File: src/rtl/mem_arb_pkg.sv
// Shared types and constants for the unified-memory arbiter.
// Requester 0 is the core, requester 1 is the debug/program loader.
package mem_arb_pkg;

  typedef enum logic [1:0] {
    IDLE    = 2'd0,
    ACCESS  = 2'd1,
    RESPOND = 2'd2
  } arb_state_t;

  localparam int NUM_REQ  = 2;
  localparam int REQ_CORE = 0;
  localparam int REQ_DBG  = 1;

  function automatic logic [NUM_REQ-1:0] req_onehot(input logic idx);
    logic [NUM_REQ-1:0] vec;
    vec      = '0;
    vec[idx] = 1'b1;
    return vec;
  endfunction

endpackage

File: src/rtl/rr_picker.sv
// Combinational 2-way winner selection.
// Ties go to the requester that did not win last, unless FIXED_PRIORITY makes index 0 win.
module rr_picker #(
  parameter int FIXED_PRIORITY = 0
) (
  input  logic [1:0] eligible,
  input  logic       last_grant,
  output logic       grant_valid,
  output logic       grant_idx
);

  always_comb begin
    grant_valid = |eligible;
    grant_idx   = 1'b0;
    case (eligible)
      2'b01:   grant_idx = 1'b0;
      2'b10:   grant_idx = 1'b1;
      2'b11:   grant_idx = (FIXED_PRIORITY != 0) ? 1'b0 : ~last_grant;
      default: grant_idx = 1'b0;
    endcase
  end

endmodule

File: src/rtl/mem_arbiter.sv
// Arbitrates the single unified memory between the core and the debug loader.
// Each access runs IDLE -> ACCESS -> RESPOND, with a one-cycle response strobe.
module mem_arbiter
  import mem_arb_pkg::*;
#(
  parameter int ADDR_WIDTH     = 32,
  parameter int DATA_WIDTH     = 32,
  parameter int FIXED_PRIORITY = 0
) (
  input  logic                      clk,
  input  logic                      reset,
  input  logic [1:0]                req_valid,
  input  logic [1:0]                req_we,
  input  logic [2*ADDR_WIDTH-1:0]   req_addr,
  input  logic [2*DATA_WIDTH-1:0]   req_wdata,
  input  logic [2*(DATA_WIDTH/8)-1:0] req_wstrb,
  output logic [1:0]                req_ready,
  output logic [1:0]                rsp_valid,
  output logic [DATA_WIDTH-1:0]     rsp_rdata,
  input  logic                      dbg_lock,
  output logic                      mem_en,
  output logic                      mem_we,
  output logic [ADDR_WIDTH-1:0]     mem_addr,
  output logic [DATA_WIDTH-1:0]     mem_wdata,
  output logic [DATA_WIDTH/8-1:0]   mem_wstrb,
  input  logic [DATA_WIDTH-1:0]     mem_rdata,
  output logic                      busy
);

  localparam int STRB_W = DATA_WIDTH / 8;

  arb_state_t state;
  logic       cur;
  logic       cur_we;
  logic       last_grant;

  logic [1:0] eligible;
  logic       win_valid;
  logic       win_idx;

  logic                  sel_we;
  logic [ADDR_WIDTH-1:0] sel_addr;
  logic [DATA_WIDTH-1:0] sel_wdata;
  logic [STRB_W-1:0]     sel_wstrb;

  // The lock only gates new core grants; an in-flight core access finishes.
  assign eligible[REQ_CORE] = req_valid[REQ_CORE] & ~dbg_lock;
  assign eligible[REQ_DBG]  = req_valid[REQ_DBG];

  rr_picker #(
    .FIXED_PRIORITY(FIXED_PRIORITY)
  ) u_picker (
    .eligible   (eligible),
    .last_grant (last_grant),
    .grant_valid(win_valid),
    .grant_idx  (win_idx)
  );

  assign sel_we    = win_idx ? req_we[REQ_DBG] : req_we[REQ_CORE];
  assign sel_addr  = win_idx ? req_addr[2*ADDR_WIDTH-1:ADDR_WIDTH] : req_addr[ADDR_WIDTH-1:0];
  assign sel_wdata = win_idx ? req_wdata[2*DATA_WIDTH-1:DATA_WIDTH] : req_wdata[DATA_WIDTH-1:0];
  assign sel_wstrb = win_idx ? req_wstrb[2*STRB_W-1:STRB_W] : req_wstrb[STRB_W-1:0];

  always_comb begin
    req_ready = '0;
    if (state == IDLE && win_valid) begin
      req_ready = req_onehot(win_idx);
    end
  end

  // Read data arrives from the memory one cycle after mem_en, i.e. during RESPOND.
  always_comb begin
    rsp_rdata = '0;
    if (state == RESPOND && !cur_we) begin
      rsp_rdata = mem_rdata;
    end
  end

  // The mem_* registers double as the payload latch and are only non-zero in ACCESS.
  always_ff @(posedge clk or negedge reset) begin
    if (!reset) begin
      state      <= IDLE;
      cur        <= 1'b0;
      cur_we     <= 1'b0;
      last_grant <= 1'b1;
      busy       <= 1'b0;
      rsp_valid  <= '0;
      mem_en     <= 1'b0;
      mem_we     <= 1'b0;
      mem_addr   <= '0;
      mem_wdata  <= '0;
      mem_wstrb  <= '0;
    end else begin
      case (state)
        IDLE: begin
          if (win_valid) begin
            state     <= ACCESS;
            busy      <= 1'b1;
            cur       <= win_idx;
            cur_we    <= sel_we;
            mem_en    <= 1'b1;
            mem_we    <= sel_we;
            mem_addr  <= sel_addr;
            mem_wdata <= sel_wdata;
            mem_wstrb <= sel_we ? sel_wstrb : '0;
          end
        end
        ACCESS: begin
          state     <= RESPOND;
          rsp_valid <= req_onehot(cur);
          mem_en    <= 1'b0;
          mem_we    <= 1'b0;
          mem_addr  <= '0;
          mem_wdata <= '0;
          mem_wstrb <= '0;
        end
        RESPOND: begin
          state      <= IDLE;
          busy       <= 1'b0;
          rsp_valid  <= '0;
          last_grant <= cur;
        end
        default: begin
          state     <= IDLE;
          busy      <= 1'b0;
          rsp_valid <= '0;
          mem_en    <= 1'b0;
          mem_we    <= 1'b0;
          mem_addr  <= '0;
          mem_wdata <= '0;
          mem_wstrb <= '0;
        end
      endcase
    end
  end

endmodule

File: config.mk
export PLATFORM = ihp-sg13g2
export DESIGN_NAME = mem_arbiter
export DESIGN_NICKNAME = d
export VERILOG_FILES = /design/src/rtl/mem_arb_pkg.sv /design/src/rtl/rr_picker.sv /design/src/rtl/mem_arbiter.sv
export SDC_FILE = /design/constraint.sdc
export NUM_CORES = 1
export LEC_CHECK = 0
export BUFFER_PORTS_ARGS = -buffer_cell sg13g2_buf_2
export CORE_MARGIN = 20
export CORE_UTILIZATION = 37
export DETAILED_ROUTE_END_ITERATION = 10
export PLACE_DENSITY = 0.74
export SLEW_MARGIN = 20
export SYNTH_ARGS = -nofsm -noshare
export SYNTH_HDL_FRONTEND = slang
export SYNTH_SLANG_ARGS = --single-unit
File: constraint.sdc
create_clock -name clk -period 2.23 [get_ports clk]
set_input_delay 0.446 -clock clk [delete_from_list [all_inputs] [get_ports clk]]
set_output_delay 0.446 -clock clk [all_outputs]
set_load 0.1 [all_outputs]
======== Word-level counts from Yosys, hierarchy flattened ========
Index checks and enable logic that the tools add are counted.
storage, ports and cells
  bits of input ports ..................... 175
  word-level logic and storage cells ...... 61
  register bits ........................... 78
cells by class
  reduce and logical (&&, ||, !) cells .... 10
  bitwise operators ....................... 5
  $lt $le $gt $ge ......................... 4
  multiplexer cells ....................... 26
  equality and inequality tests ........... 5
operator list
  operator            number
  $mux 32             5
  $pmux 32 s2         2
  $mux 4              3
  $pmux 1 s2          4
  $pmux 2 s2          2
  $pmux 4 s2          1
  $eq 2x2->1 const B  3
  $reduce_and 2->1    3
  $mux 1              5
  $logic_and 1x1->1   4
  $lt 1x2->1 const B  2
  $mux 2              2
  $not 1->1           4
  $demux 1 s1         2
  $eq 2x1->1 const B  1
  $ge 1x1->1 const B  2
  $logic_not 2->1     1
  $ne 2x2->1 const B  1
  $reduce_or 2->1     1
  $and 1x1->1         1
  $logic_not 1->1     1

======== Depth between registers and ports, before layout ========
Gate-level depths: netlist of the first run.
  word-level depth ........................ 9
  depth in mapped cells ................... 7
  mapped depth without buffers ............ 4

======== Hierarchy ========
Synthesis of the first run repeated with hierarchy kept, for this count alone.
unflattened totals
  cells, all modules ...................... 384
  area, all modules ....................... 7997.9 um^2
modules (own cells, without submodules)
  module       cells an instance  instances  seq. area each (um^2)  area an instance (um^2)
  mem_arbiter  381                1          3821.1                 7974.3
  rr_picker    3                  1          0.0                    23.6

======== Least setup slack after synthesis of the first run ========
OpenSTA, ideal clock, no wires.
  path type ............................... in2out
  from .................................... input port req_valid[0]
  to ...................................... output port req_ready[1]
  slack ................................... 0.681 ns
  required time ........................... 1.784 ns
  stages .................................. 4
  arrival ................................. 1.103 ns
  path through ............................ nor2b_2 > a21oi_1 > buf_1 > and2_1
between the ends
  cells in the longest elaborated chain, start to end .. 8
  elaborated cells between the ends (all ways) .. 12
  those cells by class .................... 2 x order compare; 2 x eq/ne; 4 x mux; 1 x bitwise; 3 x reduce/logical
RTL lines
  what                                                            line               source
  start: declaration                                              mem_arbiter.sv:12  input logic [1:0] req_valid,
  $and 1x1->1 (*)                                                 mem_arbiter.sv:47  assign eligible[REQ_CORE] = req_valid[REQ_CORE] & ~dbg_lock;
  $eq 2x2->1                                                      rr_picker.sv:15    case (eligible)
  $pmux 1 s2                                                      rr_picker.sv:15
  $lt 1x2->1 (implied by the code) or $ge 1x1->1 (tied branches)  mem_arb_pkg.sv:18  vec[idx] = 1'b1;
  $logic_and 1x1->1 (implied by the code)                         mem_arb_pkg.sv:18
  $mux 1 (implied by the code)                                    mem_arb_pkg.sv:18
  $demux 1 s1                                                     mem_arb_pkg.sv:18
  $mux 2 (*)                                                      mem_arbiter.sv:66  if (state == IDLE && win_valid) begin
  end: declaration                                                mem_arbiter.sv:17  output logic [1:0] req_ready,
Every way passes the cells marked *; elsewhere a longest branch is shown, timed or not.

======== Worst setup path in the final report of the first run ========
  from .................................... register state[1]
  to ...................................... output port rsp_rdata[7]
between the ends
  cells in the longest elaborated chain, start to end .. 3
RTL lines
  what                      line                source
  start: declaration        mem_arbiter.sv:32   arb_state_t state;
  start signal: assignment  mem_arbiter.sv:82   state <= IDLE;
  start signal: assignment  mem_arbiter.sv:97   state <= ACCESS;
  start signal: assignment  mem_arbiter.sv:109  state <= RESPOND;
  $eq 2x2->1                mem_arbiter.sv:74   if (state == RESPOND && !cur_we) begin
  $logic_and 1x1->1         mem_arbiter.sv:74
  $mux 32                   mem_arbiter.sv:74
  end: declaration          mem_arbiter.sv:19   output logic [DATA_WIDTH-1:0] rsp_rdata,
Every way passes these cells.

==> impl_results.md, run 1 <==
- First-pass iteration count of the detailed router: 5
- Rel. slew slack: about 86%
- Crit Path Max Fanout: 8
- Leak pwr: 610.1 nW
- Cells after DPL: around 770
- Die X: about 180 µm
- Post-CTS Setup Bufs: 0
- Fmax: between 0.4 and 0.5 GHz
- Crit path kind: reg -> out
- Synth-to-layout area growth: 45.61%
- Reg2Reg Capture Point: mem_wdata[31]
- Root Buffer: buf_8
- Worst hold stages: 2
- Final WL: approximately 22 mm
- Fin crit period: just over 2 ns
- FP Rows: 36
- Outcome: finished, violations left
- Max-Cap Viols: 0
- Tapcells: 0
- CTS tree: done
- Yosys cell types: 21
- Yosys warns: 1
- Global-route wire length before repair: between 30 and 40 mm
- Worst EP required: between 1.5 and 2 ns
- Overall Power: around 8.6 mW
- Worst min-delay path endpoint: mem_en
- Post-synth top area cell: dfrbpq_1
- Seq/Total Area, Yosys: 52.28%
- Final Cell Area: between 10000 and 15000 µm²
- Skew-Pair Late Insertion Delay: roughly 0.29 ns
- Crit path launch type: register
- Starting Density: 38.34%
- Slew Limit Fails: 0
- #FFs+latches synth: 78
- Synthesized instance count: approximately 450
- Via count: about 4200
- Io pins: about 280
- Post-Syn Area: 7312 µm²
- RSZ-0062 raised after global routing: false
- Hold Startpoint: mem_en
- Net Count, Synth: about 630
- Avg WL per Cell: between 20 and 30 µm
- DRT iter0 DRCs: about 190
- CP Data Arrival Time: roughly 1.6 ns
- Sum of negative setup slack: 0 ns
- # clock sinks: 78
- Largest net degree at the start of global routing: 17
- Worst-Margin Slew: 0.3395 ns
- Worst hold slack: slightly below 0.3 ns
- Grt total ovfl: 0
- CTS H-Tree Depth: 4
- Vias in the first global route: roughly 4400
- Max-fanout violation count: 1
- Synth top area share: 52.28%
- Die Y: 180.6 µm
- Most frequent cells in the layout: buf_2, and2_1, dfrbpq_1
- GRT Util Overall: 8.964%
- Die Area: 32610 µm²
- Initial antenna violation count: 0
- TritonCTS buffer count: 17
- CTS clk-pin slew, worst paths: 0.03 ns
- Antenna Cells: 0
- Worst Hold Class: reg -> reg
- Core Region: ~19000 µm²
- Dpl cell area: between 9000 and 10000 µm²
- Max Clock Skew: between 0.005 and 0.006 ns
- CTS hold repair buffers: 0
- Non-filler cells, final: approximately 780
- Post-detail-place hpwl: between 15 and 20 mm
- Worst IR Drop VDD: around 0.008 V
- Final setup fails: 0
- Final core utilization: between 50% and 60%
- Setup ws final: roughly 0.19 ns
- PD cells: about 800 nW/µm²
- RR Startpoint: state[1]
- Failing checks: max-fanout violations
- Reg2Reg Depth: 8
- Antenna-violating nets left: 0
- R2r setup slk: 0.77 ns
- Final Hold Viols: 0
- DRC viols: 0
- Gpl congestion: 0.6617
- Top cells by area, synth: dfrbpq_1, and2_1, a22oi_1, o21ai_1, inv_1
- Post-cts sizing count: 0
- Final Cycle Share: between 90% and 100%
- Setup WS pre-CTS: 0.4999 ns
- Commonest non-fill, non-tap cell in the layout: buf_2
- Buffers on Ports: 281
- Nets: 959
- Crit. End Element: primary output
- Share of post-route cells with drive strength above 1: about two fifths
- Avg Cell Area, Syn: ~16 µm²
- Vias per cell: 5.358
- Clock Path Buffers: 2
[power by group]
group          switching [mW]  total [mW]  internal (mW)
combinational            3.19        4.10          0.910
sequential              0.207        2.95           2.75
clock                   0.443        1.52           1.07
[sequential cells by signal (all words and copies together), names as in the netlist, 2 cells and up]
name	count
mem_addr	32
mem_wdata	32
mem_wstrb	4
rsp_valid	2
state	2
[how the worst max path moves through the flow]
stage	cells past startpoint	slack (ns)	from	endpoint
CTS	6	0.18	state[1]	rsp_rdata[7]
finish	6	0.19	state[1]	rsp_rdata[7]
global route	6	0.02	state[1]	rsp_rdata[7]
floorplan	4	0.68	req_valid[0]	req_ready[1]
global placement	8	0.55	req_valid[0]	mem_addr[20]
detailed placement	7	0.50	req_valid[0]	mem_addr[17]
[critical path: stages, from the launching register on]
cell and delay [ns]:
dfrbpq_1 0.25, nand2b_1 0.13, nor2_1 0.22, buf_1 0.20, buf_1 0.17, and2_1 0.13, buf_2 0.22
[cell type report]
| type | count | area, µm² |
|---|---|---|
| clock buffer | 17 | 749.3 |
| clock inverter | 2 | 10.89 |
| fill | 1049 | 8426 |
| inverter | 70 | 381.0 |
| multi-input combinational | 270 | 2602 |
| sequential | 78 | 3821 |
| timing repair buffer | 347 | 3083 |
[Yosys cell counts, drive strengths merged]
cell / number
inv: 70
a21oi: 4
buf: 35
and2: 97
nand3b: 5
nand3: 10
o21ai: 68
and3: 1
nand4: 4
nor2b: 2
a21o: 2
nand2b: 6
nor2: 2
dfrbpq: 78
nand2: 4
a22oi: 65
[cells by family (layout without fill, tap and decap cells)]
kind of cell    Yosys count  after routing  share of synthesized area (%)
compound gates          139            139                          18.93
flops                    78             78                          52.28
buf+inv                 105            436                          12.16
simple gates            131            131                          16.63
[routing by layer]
| metal | global-route usage, % | wire length, µm | vias up |
|---|---|---|---|
| Metal5 | 0 | 0 | - |
| Metal4 | 0 | 304 | 0 |
| Metal3 | 14.97 | 10620 | 72 |
| Metal2 | 21.60 | 11380 | 1898 |
| Metal1 | - | - | 2231 |
(Power assumes the default switching activity.)
==> inputs of run 2 (changes only) <==
- clock period: 2.23 -> 2.3 ns (I/O delays scaled with it)
==> run 2 against run 1 <==
Against the previous run: wire length up 0.86%; core utilization down 0.12 points; register-to-register slack worse by 0.08 ns; non-clock buffer count down 1; the flow still finishes with violations (max-fanout violations); hold slack about the same; critical path depth unchanged.
==> impl_results.md, run 2 (same netlist as run 1, synthesis figures left out) <==
- Outcome: finished, violations left
- Failing checks: max-fanout violations
- Worst Hold Class: reg -> reg
- RSZ-0062 raised after global routing: false
- Worst EP required: 1.84 ns (+0.06 ns)
- Tapcells: 0 (unchanged)
- Multi-input logic area: 2602 µm² (unchanged)
- Global-route wire length before repair: 33.38 mm (+1.7%)
- Vias in the first global route: 4448 (+0.32%)
- Slew Limit Fails: 0 (unchanged)
- Most frequent cells in the layout: buf_2, and2_1, dfrbpq_1
- Root Buffer: buf_8
- CTS H-Tree Depth: 4 (unchanged)
- Cells after DPL: 764 (-0.13%)
- Antenna Cells: 0 (unchanged)
- Final setup fails: 0 (unchanged)
- Post-cts sizing count: 0 (unchanged)
- Die Y: 180.6 µm (unchanged)
- Reg2Reg Depth: 9 (+1)
- Initial antenna violation count: 0 (unchanged)
- Buffers on Ports: 281 (unchanged)
- Rel. slew slack: 86.44% (about the same)
- Core Region: 19070 µm² (unchanged)
- CP cell instances: nand2b_1, nor2_1, buf_1, buf_1, and2_1, buf_2
- Non-filler cells, final: 783 (-0.13%)
- PD cells: 781.6 nW/µm² (-2.9%)
- # clock sinks: 78 (unchanged)
- Commonest non-fill, non-tap cell in the layout: buf_2
- Final Cycle Share: between 80% and 90%
- Fillers: 1078 (+2.8%)
- Worst hold slack: 0.2889 ns (+0.0002700 ns)
- Sequential cell area: 3821 µm² (unchanged)
- Leak pwr: 607.8 nW (-0.39%)
- Nets: 958 (-0.10%)
- Via count: 4279 (+1.9%)
- Fin crit period: approximately 2 ns
- Vias per cell: 5.465 (+2.0%)
- Final WL: 22.50 mm (+0.86%)
- Crit path launch type: register
- Starting Density: 38.34% (unchanged)
- CP Data Arrival Time: 1.56 ns (-0.04 ns)
- Share of post-route cells with drive strength above 1: 38.44% (-0.079 points)
- Post-CTS Setup Bufs: 0 (unchanged)
- Worst-Margin Slew: 0.3401 ns (+0.0005391 ns)
- End of the critical path: rsp_rdata[2]
- FP Rows: 36 (unchanged)
- Clock Path Buffers: 2 (unchanged)
- DRT iter0 DRCs: 240 (+24%)
- Io pins: 282 (unchanged)
- Max-Cap Viols: 0 (unchanged)
- Die Area: 32610 µm² (unchanged)
- Skew-Pair Late Insertion Delay: 0.29 ns (about the same)
- Antenna-violating nets left: 0 (unchanged)
- Top cell by count, worst path: buf_1
- Crit. End Element: primary output
- Max Clock Skew: 0.004327 ns (-0.001463 ns)
- Crit Path Max Fanout: 8 (unchanged)
- Worst IR Drop VDD: 0.007446 V (-7.4%)
- CTS clk-pin slew, worst paths: 0.03 ns (about the same)
- Largest net degree at the start of global routing: 17 (unchanged)
- Final core utilization: 55.70% (-0.12 points)
- Crit path max-delay family: buffers and inverters
- Overall Power: 8.303 mW (-3.1%)
- Avg WL per Cell: 28.73 µm (+0.99%)
- Grt total ovfl: 0 (unchanged)
- First-pass iteration count of the detailed router: 5 (unchanged)
- TritonCTS buffer count: 17 (unchanged)
- GRT Util Overall: 9.196% (+0.23 points)
- Sum of negative setup slack: 0 ns (unchanged)
- CTS tree: done
- Worst Setup SP: state[0]
- Worst Path Buf+Inv: 3 (unchanged)
- Max-fanout violation count: 1 (unchanged)
- R2r setup slk: 0.69 ns (-0.08 ns)
- Reg2Reg Capture Point: mem_addr[10]
- Biggest regs: mem_addr: 32 flops, mem_wdata: 32 flops, mem_wstrb: 4 flops
- RR Startpoint: state[0]
- Post-detail-place hpwl: 19.23 mm (+0.95%)
- Gpl congestion: 0.6617 (unchanged)
- Crit path kind: reg -> out
- Fmax: slightly below 0.5 GHz
- CP max stage cell: dfrbpq_1
- Die X: 180.6 µm (unchanged)
- DRC viols: 0 (unchanged)
- Cell count along the critical path: 6 (unchanged)
- Critical Path Max Stage Delay: 0.23 ns (-0.02 ns)
- CTS hold repair buffers: 0 (unchanged)
- Final Hold Viols: 0 (unchanged)
- Synth-to-layout area growth: 45.29%
-- run 2: worst min-delay path: stages (launching register included) --
cell and delay (ns):
dfrbpq_1 0.17, inv_1 0.03, o21ai_1 0.05
-- run 2: power by group --
part           total (mW)  internal, mW  switching [mW]
logic                3.95         0.880            3.07
registers            2.87          2.66           0.209
clock network        1.48          1.04           0.438
-- run 2: worst min-delay path by stage --
| stage | from | end | slack (ns) | cells after the start |
|---|---|---|---|---|
| floorplan | last_grant | last_grant | 0.27 | 2 |
| global placement | mem_en | mem_en | 0.28 | 2 |
| detailed placement | mem_en | mem_en | 0.28 | 2 |
| CTS | mem_en | mem_en | 0.29 | 2 |
| global route | mem_wdata[31] | mem_wdata[31] | 0.32 | 2 |
| finish | mem_en | mem_en | 0.29 | 2 |
-- run 2: final cells by class --
type                            instances  area share, %
Inverter                               70          3.587
Clock inverter                          2         0.1025
Timing Repair Buffer                  346          28.80
Multi-Input combinational cell        270          24.49
Sequential cell                        78          35.97
Clock buffer                           17          7.054
-- run 2: metal layers --
| metal | vias to the layer above | GRT usage [%] | wire, µm |
|---|---|---|---|
| Metal2 | 1941 | 22.14 | 11080 |
| Metal5 | - | 0 | 0 |
| Metal1 | 2232 | - | - |
| Metal4 | 0 | 0.06836 | 686 |
| Metal3 | 106 | 15.33 | 10730 |
-- run 2: stage by stage --
step                      setup slack [ns]  instance area (µm²)
final                               0.2767                10620
after global routing                0.1152                10620
after CTS                           0.2493                10620
after detailed placement            0.5235                 9863
after global placement              0.5982                 9863
after floorplan                     0.7230                 7312
